[config.mk]
export PLATFORM = ihp-sg13g2
export DESIGN_NAME = mem_arbiter_n
export DESIGN_NICKNAME = d
export VERILOG_FILES = /design/src/rtl/mem_arbiter_n.sv
export SDC_FILE = /design/constraint.sdc
export NUM_CORES = 1
export LEC_CHECK = 0
export BUFFER_PORTS_ARGS = -buffer_cell sg13g2_buf_2
export CAP_MARGIN = 40
export CORE_MARGIN = 20
export CORE_UTILIZATION = 34
export CTS_CLUSTER_SIZE = 6
export DETAILED_ROUTE_END_ITERATION = 8
export PLACE_DENSITY = 0.83
export SKIP_LAST_GASP = 1
export SYNTH_ARGS = -nofsm -noshare
export SYNTH_HDL_FRONTEND = slang
export SYNTH_SLANG_ARGS = --single-unit
[constraint.sdc]
create_clock -name clk -period 1.3 [get_ports clk]
set_input_delay 0 -clock clk [delete_from_list [all_inputs] [get_ports clk]]
set_output_delay 0 -clock clk [all_outputs]
set_load 0.1 [all_outputs]
[src/rtl/mem_arbiter_n.sv]
// mem_arbiter_n: multiplexes NUM_CLIENTS cache request/write-data channels onto one main-memory request port
//   clk, reset (sync, active-low)
//   cl_req_*           : per-client request, write-data and ready vectors (packed, client i at slice i)
//   cl_resp_valid      : one-hot response valid, routed by mem_resp_tag
//   mem_req_*          : single memory request + write-data channel, tag = granted client index
//   mem_resp_valid/tag : memory response notification
//   Optional macro MEM_ARB_RR_EN selects round-robin arbitration; otherwise fixed priority (lowest index).
`ifndef MEM_ADDR_BITS
`define MEM_ADDR_BITS 32
`endif
`ifndef MEM_DATA_BITS
`define MEM_DATA_BITS 64
`endif
`ifndef MEM_TAG_BITS
`define MEM_TAG_BITS 4
`endif
module mem_arbiter_n #(
  parameter int NUM_CLIENTS = 2,
  parameter int CLIENT_BITS = 1,
  parameter int ADDR_W      = `MEM_ADDR_BITS,
  parameter int DATA_W      = `MEM_DATA_BITS,
  parameter int TAG_W       = `MEM_TAG_BITS,
  parameter int DATA_BEATS  = 4
) (
  input  logic                          clk,
  input  logic                          reset,
  input  logic [NUM_CLIENTS-1:0]        cl_req_valid,
  output logic [NUM_CLIENTS-1:0]        cl_req_ready,
  input  logic [NUM_CLIENTS-1:0]        cl_req_rw,
  input  logic [NUM_CLIENTS*ADDR_W-1:0] cl_req_addr,
  input  logic [NUM_CLIENTS-1:0]        cl_req_data_valid,
  output logic [NUM_CLIENTS-1:0]        cl_req_data_ready,
  input  logic [NUM_CLIENTS*DATA_W-1:0] cl_req_data_bits,
  input  logic [NUM_CLIENTS*DATA_W/8-1:0] cl_req_data_mask,
  output logic [NUM_CLIENTS-1:0]        cl_resp_valid,
  output logic                          mem_req_valid,
  input  logic                          mem_req_ready,
  output logic                          mem_req_rw,
  output logic [ADDR_W-1:0]             mem_req_addr,
  output logic [TAG_W-1:0]              mem_req_tag,
  output logic                          mem_req_data_valid,
  input  logic                          mem_req_data_ready,
  output logic [DATA_W-1:0]             mem_req_data_bits,
  output logic [DATA_W/8-1:0]           mem_req_data_mask,
  input  logic                          mem_resp_valid,
  input  logic [TAG_W-1:0]              mem_resp_tag
);
  localparam int MASK_W = DATA_W / 8;
  localparam int BEAT_W = DATA_BEATS > 1 ? $clog2(DATA_BEATS) : 1;
  localparam logic [1:0] ST_ARB   = 2'd0;
  localparam logic [1:0] ST_ISSUE = 2'd1;
  localparam logic [1:0] ST_WDATA = 2'd2;
  logic [1:0]             r_state;
  logic [CLIENT_BITS-1:0] r_grant;
  logic [BEAT_W-1:0]      r_beat_cnt;
  logic [CLIENT_BITS-1:0] w_win;
  logic                   w_issue, w_wdata, w_beat_hs, w_last_beat;
`ifdef MEM_ARB_RR_EN
  logic [CLIENT_BITS-1:0] r_rr_ptr;
  logic                   w_req_hs;
`endif
  // First pass finds the lowest valid client; with round-robin a second pass
  // overrides it with the lowest valid client at or above the pointer, which
  // together give a search starting at rr_ptr that wraps modulo NUM_CLIENTS.
  always_comb begin
    w_win = '0;
    for (int i = NUM_CLIENTS - 1; i >= 0; i--)
      if (cl_req_valid[i]) w_win = CLIENT_BITS'(i);
`ifdef MEM_ARB_RR_EN
    for (int i = NUM_CLIENTS - 1; i >= 0; i--)
      if (cl_req_valid[i] && CLIENT_BITS'(i) >= r_rr_ptr) w_win = CLIENT_BITS'(i);
`endif
  end
  assign w_issue            = r_state == ST_ISSUE;
  assign w_wdata            = r_state == ST_WDATA;
  assign mem_req_valid      = w_issue & cl_req_valid[r_grant];
  assign mem_req_rw         = w_issue & cl_req_rw[r_grant];
  assign mem_req_addr       = w_issue ? cl_req_addr[r_grant*ADDR_W +: ADDR_W] : '0;
  assign mem_req_tag        = w_issue ? TAG_W'(r_grant) : '0;
  assign cl_req_ready       = w_issue ? NUM_CLIENTS'(mem_req_ready) << r_grant : '0;
  assign mem_req_data_valid = w_wdata & cl_req_data_valid[r_grant];
  assign mem_req_data_bits  = w_wdata ? cl_req_data_bits[r_grant*DATA_W +: DATA_W] : '0;
  assign mem_req_data_mask  = w_wdata ? cl_req_data_mask[r_grant*MASK_W +: MASK_W] : '0;
  assign cl_req_data_ready  = w_wdata ? NUM_CLIENTS'(mem_req_data_ready) << r_grant : '0;
  assign w_beat_hs          = mem_req_data_valid & mem_req_data_ready;
  assign w_last_beat        = r_beat_cnt == BEAT_W'(DATA_BEATS - 1);
  // Tags with any bit set above the client index cannot belong to a client and are dropped;
  // an in-range index beyond NUM_CLIENTS-1 is shifted out of the vector and dropped too.
  assign cl_resp_valid = (mem_resp_valid && (mem_resp_tag >> CLIENT_BITS) == '0) ?
                         NUM_CLIENTS'(1) << mem_resp_tag[CLIENT_BITS-1:0] : '0;
  always_ff @(posedge clk) begin
    if (!reset) begin
      r_state    <= ST_ARB;
      r_grant    <= '0;
      r_beat_cnt <= '0;
    end else begin
      case (r_state)
        ST_ARB: begin
          if (|cl_req_valid) begin
            r_grant <= w_win;
            r_state <= ST_ISSUE;
          end
        end
        ST_ISSUE: begin
          r_beat_cnt <= '0;
          r_state    <= !cl_req_valid[r_grant] ? ST_ARB :
                        !mem_req_ready         ? ST_ISSUE :
                        cl_req_rw[r_grant]     ? ST_WDATA : ST_ARB;
        end
        ST_WDATA: begin
          if (w_beat_hs) begin
            r_beat_cnt <= w_last_beat ? '0 : r_beat_cnt + 1'b1;
            if (w_last_beat) r_state <= ST_ARB;
          end
        end
        default: r_state <= ST_ARB;
      endcase
    end
  end
`ifdef MEM_ARB_RR_EN
  assign w_req_hs = mem_req_valid & mem_req_ready;
  always_ff @(posedge clk) begin
    if (!reset) r_rr_ptr <= '0;
    else if (w_req_hs) r_rr_ptr <= r_grant == CLIENT_BITS'(NUM_CLIENTS - 1) ? '0 : r_grant + 1'b1;
  end
`endif
endmodule
==> impl_metrics.ini, run 1 <==
[status]
status = complete, but fails checks
violations = setup timing

[die]
core_area_sq_mm = 0.01024
nWellTaps = 0
die_h_um = 144.4
rows = 26
dieArea_sq_mm = 0.02084
ioPinCount = 340
start_util_pct = 36.18
die_x_um = 144.4

[setup_path]
worstPathCellList = buf_4 > buf_2 > buf_1 > nand2_1 > a21oi_1 > buf_16
critPathKind = flip-flop to output pin
worstPathArrival_ns = 1.31
cp_slowest_stage_delay_ns = 0.28
cp-start-kind = flip-flop
cp-end-kind = output pin
reg2reg_depth = 4
path_buf_inv = 4
crit_fanout = 7
crit_slowest_cell = dfrbpq_1
crit_required_ns = 1.30
critPathTopFamily = buffers and inverters
cp_num_cells = 6

[global_route]
grt_max_degree = 9
grt_use_total_pct = 15.60
grt_overflow = 0
grt_pass1_vias = 4114
grt_pass1_wl_um = 35300
grt_antenna_before_repair = 0

[clocking]
clkTransAtPathRegs_ns = 0.04
clock_sinks = 5
cts_tree = done
root_buffer = buf_4
clock_latency_ns = 0.17
numCtsBuffers = 3
htreeDepth = 1
cts_hold_buf = 0
cts_buffer_depth = 2

[placed_design]
dp.final_hpwl_um = 22210
place_ws_ns = 0.1276
gp_congestion = 0.7046
io_buffers = 336
placed_area_sq_mm = 0.009070

[yosys]
syn_inst = 413
synth_warnings = 1
synth_area_per_cell_sq_um = 8.967
synth-seq-cells = 5
synth_top_area_share_pct = 26.46
synth_area_leaders = a21oi_1 (26%), nand2b_1 (26%), nand2_1 (21%)
synth.distinct_cells = 25
yosysSeqAreaShare_pct = 6.614
syn-cell-area_sq_mm = 0.003703
synth_area_leader_cell = a21oi_1

[routing]
wl_per_cell_um = 34.95
drc = 0
viasPerCell = 6.066
wirelength_um = 27720
num_vias = 4810
drtIter0Drc = 582
dr.pass1.iters = 4
ant_nets = 0

[power_and_ir_drop]
ir_drop_mv = 5.198
power_density_mw_per_mm2 = 267.9
leakage_nw = 212.1

[timing]
worst_slew_pin_slew_ns = 0.3183
maxSlewViolCount = 0
period_needed_ns = 1.306
fin_skew_ns = 0.006986
relSlewSlack_pct = 87.31
fmax_mhz = 765.9
hold_slack_ns = 0.05359
setup_viol = 1
drv_fanout = 0
min_period_over_period_pct = 100.4
rsz0062_at_grt = true
hold_viol = 0
fin_ws_ns = -0.005571
tns_ns = -0.005571

[finish]
layout_commonest_cell = buf_2
fill_cells = 252
mostFrequentLayoutCells = buf_2 (271), nand2_1 (107), nand2b_1 (106), a21oi_1 (80), buf_1 (58)
antenna_cells = 0
final_cell_area_sq_mm = 0.009428
area_growth_pct = 154.6
utilization_pct = 92.10
drive_gt1_share_pct = 48.80
nets = 1017

[hold_path]
whs_path_depth = 2
holdCritPathClass = input pin to flip-flop

[job]
drv_cap = 0
==> cell families (layout without fill, tap and decap cells) <==
| kind of cell | after synthesis | count (layout) | synth area share, % |
|---|---|---|---|
| other | 2 | 8 | 0.3920 |
| flip-flops | 5 | 5 | 6.614 |
| multiplexers | 1 | 1 | 0.5390 |
| buffers and inverters | 48 | 422 | 9.554 |
| AO/OA/AOI/OAI | 116 | 116 | 28.71 |
| AND/OR/NAND/NOR | 241 | 241 | 54.19 |
==> where the power goes <==
group / internal, mW / switching, mW
registers: 0.221 / 0.0109
logic: 0.843 / 1.31
clock network: 0.0866 / 0.0552
total: 1.15 / 1.37
==> cell usage after synthesis <==
cell,n
nand4_1,3
dfrbpq_1,5
a21o_1,1
nor2b_1,2
a22oi_1,1
and2_1,4
a221oi_1,1
o21ai_1,5
buf_1,32
tielo,1
and4_1,2
and3_1,2
tiehi,1
a21oi_1,108
nand3_1,3
buf_4,1
nand2_2,1
nor2_1,6
nand2_1,108
mux2_2,1
buf_2,7
nor3_1,3
inv_1,8
nand2b_1,106
nor4_1,1
==> per-stage QoR <==
stage          total power [mW]  std cells
4_1_cts                   2.421        791
3_5_place_dp              2.261        787
2_1_floorplan             1.362        419
5_1_grt                   2.597        793
6_report                  2.526        793
3_3_place_gp              2.201        787
==> registers in the layout, indices dropped and copies added (netlist names) <==
name	count
r_beat_cnt	2
r_grant	1
r_state	2
==> layer usage <==
metal	up-vias	track usage, %	routed length [um]
Metal3	467	22.36	11150
Metal5	-	0	9
Metal4	2	1.359	3651
Metal1	2095	-	-
Metal2	2246	41.23	12900
==> timing repair <==
action / 4_1_cts / 5_1_grt
setup endpoints to repair: 41 / 77
gates resized for setup: 24 / 33
setup buffers: 0 / 2
==> final timing paths <==
check	from	endpoint	slack, ns
worst max-delay path	r_grant$_SDFFE_PN0P_	mem_req_data_mask[7]	-0.006
worst min-delay path	reset	r_state[0]$_SDFFE_PN0P_	0.05
worst min register to register	r_beat_cnt[1]$_SDFFE_PN0P_	r_beat_cnt[1]$_SDFFE_PN0P_	0.33
worst max register to register	r_grant$_SDFFE_PN0P_	r_state[1]$_SDFFE_PN0P_	0.23
==> final cells by class <==
| type | instances | area (sq um) | area share, % |
|---|---|---|---|
| repair buffers | 410 | 5784 | 61.35 |
| multi-input cells | 358 | 3246 | 34.43 |
| flip-flops and latches | 5 | 244.9 | 2.598 |
| tie cells | 8 | 58.06 | 0.6159 |
| inverters | 8 | 45.36 | 0.4811 |
| clock buffers | 3 | 43.55 | 0.4619 |
| clock inverters | 1 | 5.443 | 0.05774 |
(Power assumes the default switching activity.)
==> run 2, diff against run 1 <==
Settings changed: RECOVER_POWER from default to 25.
==> run 2 against run 1 <==
First-iteration DRC count shrank 1.2%. Combinational power hardly changed. The flow still finishes with violations (setup timing). Critical path type unchanged. Final area about the same. Non-clock buffer count stayed put. Die area did not move.
==> impl_metrics.ini, run 2 (synthesis results as in run 1) <==
[die]
rows = 26
nWellTaps = 0
ioPinCount = 340
die_h_um = 144.4
dieArea_sq_mm = 0.02084
die_x_um = 144.4
core_area_sq_mm = 0.01024
start_util_pct = 36.18

[routing]
num_vias = 4790
wl_per_cell_um = 34.94
viasPerCell = 6.040
drtIter0Drc = 575
ant_nets = 0
wirelength_um = 27710
dr.pass1.iters = 4
drc = 0

[timing]
hold_slack_ns = 0.05031
setup_viol = 1
period_needed_ns = 1.302
hold_viol = 0
worst_slew_pin_slew_ns = 0.4251
maxSlewViolCount = 0
fin_ws_ns = -0.002368
fmax_mhz = 767.8
fin_skew_ns = 0.007181
rsz0062_at_grt = true
relSlewSlack_pct = 83.05
drv_fanout = 0
min_period_over_period_pct = 100.2

[finish]
area_growth_pct = 154.5
drive_gt1_share_pct = 48.55
final_cell_area_sq_mm = 0.009424
mostFrequentLayoutCells = buf_2 (269), nand2_1 (107), nand2b_1 (106), a21oi_1 (80), buf_1 (60)
layout_commonest_cell = buf_2
antenna_cells = 0
nets = 1017
utilization_pct = 92.06
reg_top3 = r_beat_cnt: 2 flops, r_state: 2 flops, r_grant: 1 flops

[placed_design]
io_buffers = 336
dp.final_hpwl_um = 22210
gp_congestion = 0.7046
place_ws_ns = 0.1276
placed_area_sq_mm = 0.009070

[global_route]
grt_antenna_before_repair = 0
grt_busiest_layer = Metal2
grt_overflow = 0
grt_use_total_pct = 15.60
grt_pass1_vias = 4114
grt_pass1_wl_um = 35300
grtUsagemetal3_pct = 22.36
use_metal2_pct = 41.23
grt_max_degree = 9
grtUsagemetal4_pct = 1.359

[power_and_ir_drop]
p_clk_share_pct = 5.6
p_int_mw = 1.150
total_power_mw = 2.526
combPwrFrac_pct = 85.2
power_density_mw_per_mm2 = 268.1
leakage_nw = 211.9
switching_share_pct = 54.45
p_seq_share_pct = 9.2
p_sw_mw = 1.376
ir_drop_mv = 5.188

[setup_path]
cp-end-kind = output pin
worstPathArrival_ns = 1.30
reg2reg_from = r_grant$_SDFFE_PN0P_
reg2reg_depth = 4
critPathKind = flip-flop to output pin
r2r_end = r_state[1]$_SDFFE_PN0P_
crit_fanout = 7
cp-start-kind = flip-flop
crit_required_ns = 1.30
reg2reg_slack_ns = 0.23

[clocking]
clkTransAtPathRegs_ns = 0.04
cts_tree = done
numCtsBuffers = 3
htreeDepth = 1
clock_latency_ns = 0.17
root_buffer = buf_4
clock_sinks = 5
cts_hold_buf = 0
cts_buffer_depth = 2

[hold_path]
hold_path.startpoint = reset
hold_path_end = r_state[0]$_SDFFE_PN0P_
whs_path_depth = 2
holdCritPathClass = input pin to flip-flop

[status]
status = complete, but fails checks
violations = setup timing

[job]
drv_cap = 0
==> run 2: per-stage QoR <==
stage          cells    TNS, ns
2_1_floorplan    419    -0.3877
6_report         793  -0.002368
5_1_grt          793    -0.8726
3_3_place_gp     787          0
3_5_place_dp     787          0
4_1_cts          791    -0.2944
==> run 2: worst max-delay path by stage <==
| stage | start | slack (ns) | end | depth (start not counted) |
|---|---|---|---|---|
| final | r_grant$_SDFFE_PN0P_ | -0.002 | mem_req_data_mask[7] | 6 |
| after global routing | r_grant$_SDFFE_PN0P_ | -0.09 | mem_req_data_bits[37] | 6 |
| after CTS | r_state[0]$_SDFFE_PN0P_ | -0.04 | mem_req_data_bits[45] | 6 |
| after detailed placement | r_state[0]$_SDFFE_PN0P_ | 0.13 | mem_req_data_bits[27] | 6 |
| after global placement | r_state[0]$_SDFFE_PN0P_ | 0.22 | mem_req_data_bits[25] | 6 |
| after floorplan | r_grant$_SDFFE_PN0P_ | -0.19 | cl_req_data_ready[0] | 5 |
==> run 2: critical path: stages, from the launching register on <==
cell and delay, ns:
dfrbpq_1 0.28, buf_4 0.18, buf_2 0.12, buf_1 0.15
nand2_1 0.08, a21oi_1 0.19, buf_16 0.15
==> run 2: routing by layer <==
metal / wire length [um] / up-vias
Metal5: 12 / -
Metal4: 3507 / 4
Metal3: 11150 / 454
Metal2: 13030 / 2238
Metal1: - / 2094
==> run 2: layout make-up <==
cell class | instances | area [sq um]
timing repair buffer | 410 | 5781
multi-input combinational | 358 | 3246
fill | 254 | 812.9
sequential | 5 | 244.9
tie | 8 | 58.06
inverter | 8 | 45.36
clock buffer | 3 | 43.55
clock inverter | 1 | 5.443
==> run 2: power by group through the flow <==
stage	registers (mW)	clock network, mW	logic, mW
CTS	0.230	0.137	2.05
detailed placement	0.233	0	2.03
global route	0.232	0.148	2.22
floorplan	0.227	0	1.14
global placement	0.231	0	1.97
finish	0.232	0.143	2.15
==> run 2: repair_timing <==
item,CTS,global route
gates cloned,0,0
gates resized for setup,24,33
setup buffers,0,2
setup endpoints to repair,41,77
==> run 3, diff against run 2 <==
Settings changed: BUFFER_PORTS_ARGS -buffer_cell sg13g2_buf_2 to -buffer_cell sg13g2_buf_4, CAP_MARGIN 40 to default, SKIP_LAST_GASP 1 to default.
==> run 3 against run 2 <==
The run now ends clean. Sequential share of layout area is 0.16 points higher. Critical path type unchanged. Wire length is 13% lower. Largest cell class unchanged. Count of clock-buffer cells in the layout stayed put. Sequential power hardly changed.
==> impl_metrics.ini, run 3 (synthesis results as in run 1) <==
[status]
status = complete, no violations

[routing]
drc = 0
num_vias = 4294
drtIter0Drc = 326
dr.pass1.iters = 4
viasPerCell = 5.484
wl_per_cell_um = 30.76
ant_nets = 0
wirelength_um = 24090

[global_route]
grt_pass1_vias = 3837
grt_overflow = 0
grt_antenna_before_repair = 0
grt_max_degree = 9
grt_use_total_pct = 14.56
grt_pass1_wl_um = 32780

[clocking]
cts_hold_buf = 0
cts_tree = done
clkTransAtPathRegs_ns = 0.03
numCtsBuffers = 3
cts_buffer_depth = 2
clock_latency_ns = 0.16
htreeDepth = 1
root_buffer = buf_4
clock_sinks = 5

[die]
die_h_um = 144.4
core_area_sq_mm = 0.01024
dieArea_sq_mm = 0.02084
rows = 26
ioPinCount = 340
start_util_pct = 36.18
die_x_um = 144.4
nWellTaps = 0

[timing]
worst_slew_pin_slew_ns = 0.4451
fmax_mhz = 804.3
drv_fanout = 0
setup_viol = 0
period_needed_ns = 1.243
fin_skew_ns = 0.003025
hold_viol = 0
relSlewSlack_pct = 82.25
maxSlewViolCount = 0
min_period_over_period_pct = 95.64

[placed_design]
dp.final_hpwl_um = 21830
gp_congestion = 0.7151
placed_area_sq_mm = 0.008820
placedCellCount = 779
io_buffers = 336

[setup_path]
reg2reg_depth = 7
cp-startpoint = r_grant$_SDFFE_PN0P_
crit_fanout = 8
worstPathArrival_ns = 1.24
cp-end-kind = output pin
critPathKind = flip-flop to output pin
reg2reg_slack_ns = 0.24
cp-start-kind = flip-flop
crit_end = mem_req_data_bits[22]
crit_required_ns = 1.30
r2r_end = r_state[1]$_SDFFE_PN0P_
reg2reg_from = r_grant$_SDFFE_PN0P_

[hold_path]
holdCritPathClass = input pin to flip-flop

[finish]
area_growth_pct = 141.3
reg_top3 = r_beat_cnt: 2 flops, r_state: 2 flops, r_grant: 1 flops
nets = 1007
final_cell_area_sq_mm = 0.008934
utilization_pct = 87.27
mostFrequentLayoutCells = buf_4 (304), nand2_1 (107), nand2b_1 (106), a21oi_1 (106), buf_1 (44)
finalNonFillerCells = 783
drive_gt1_share_pct = 46.49
layout_commonest_cell = buf_4
antenna_cells = 0

[power_and_ir_drop]
power_density_mw_per_mm2 = 259.0
ir_drop_mv = 7.423
leakage_nw = 193.6

[job]
drv_cap = 0
==> run 3: cell types whose count changed in the layout (fill, tap and decap cells not counted), sizes merged <==
cell,change
buf,-10
==> run 3: final cells by class <==
class	count	area (sq um)
Inverter	8	43.55
Fill cell	411	1303
Clock inverter	1	5.443
Multi-Input combinational cell	358	3103
Sequential cell	5	246.8
Clock buffer	3	43.55
Timing Repair Buffer	400	5434
Tie cell	8	58.06
==> run 3: layer usage <==
metal / global-route usage, % / routed length, um / vias up
Metal1: - / - / 2070
Metal2: 37.77 / 11960 / 1994
Metal3: 21.58 / 10310 / 225
Metal4: 1.030 / 1763 / 5
Metal5: 0 / 44 / -
==> run 3: worst min-delay path by stage <==
stage	startpoint	end	slack (ns)	cells after the start
finish	reset	r_state[1]$_SDFFE_PN0P_	0.03	3
global route	reset	r_state[0]$_SDFFE_PN0P_	0.03	2
CTS	mem_req_ready	r_state[1]$_SDFFE_PN0P_	0.02	3
detailed placement	mem_req_ready	r_state[1]$_SDFFE_PN0P_	0.19	3
global placement	reset	r_state[1]$_SDFFE_PN0P_	0.18	3
floorplan	reset	r_state[1]$_SDFFE_PN0P_	0.1	2
==> run 3: power by group <==
group | internal (mW) | total (mW) | switching [mW]
Combinational | 0.765 | 1.95 | 1.19
Sequential | 0.222 | 0.231 | 0.00875
Clock | 0.0863 | 0.130 | 0.0437
==> run 3: worst max-delay path: stages (launching register included) <==
cell and delay [ns]:
dfrbpq_2 0.21, buf_4 0.10, buf_2 0.12, buf_2 0.13, buf_2 0.14, nand2_1 0.08, a21oi_1 0.10, buf_4 0.20
==> run 3: what timing repair did <==
item,4_1_cts,5_1_grt
endpoints found under the hold margin,0,0
resized for setup,13,24
pin swaps,0,0
setup endpoints to repair,43,82
setup buffers,0,0
cloned,0,0
==> run 3: through the flow <==
stage,setup TNS (ns),hold slack [ns],power (mW),setup WS [ns]
after global routing,-0.03321,0.03163,2.401,-0.02627
after floorplan,-0.3877,0.09545,1.362,-0.1939
after global placement,0,0.1802,2.099,0.2467
after detailed placement,0,0.1941,2.142,0.04146
final,0,0.02680,2.314,0.05672
after CTS,0,0.02326,2.294,0.004324
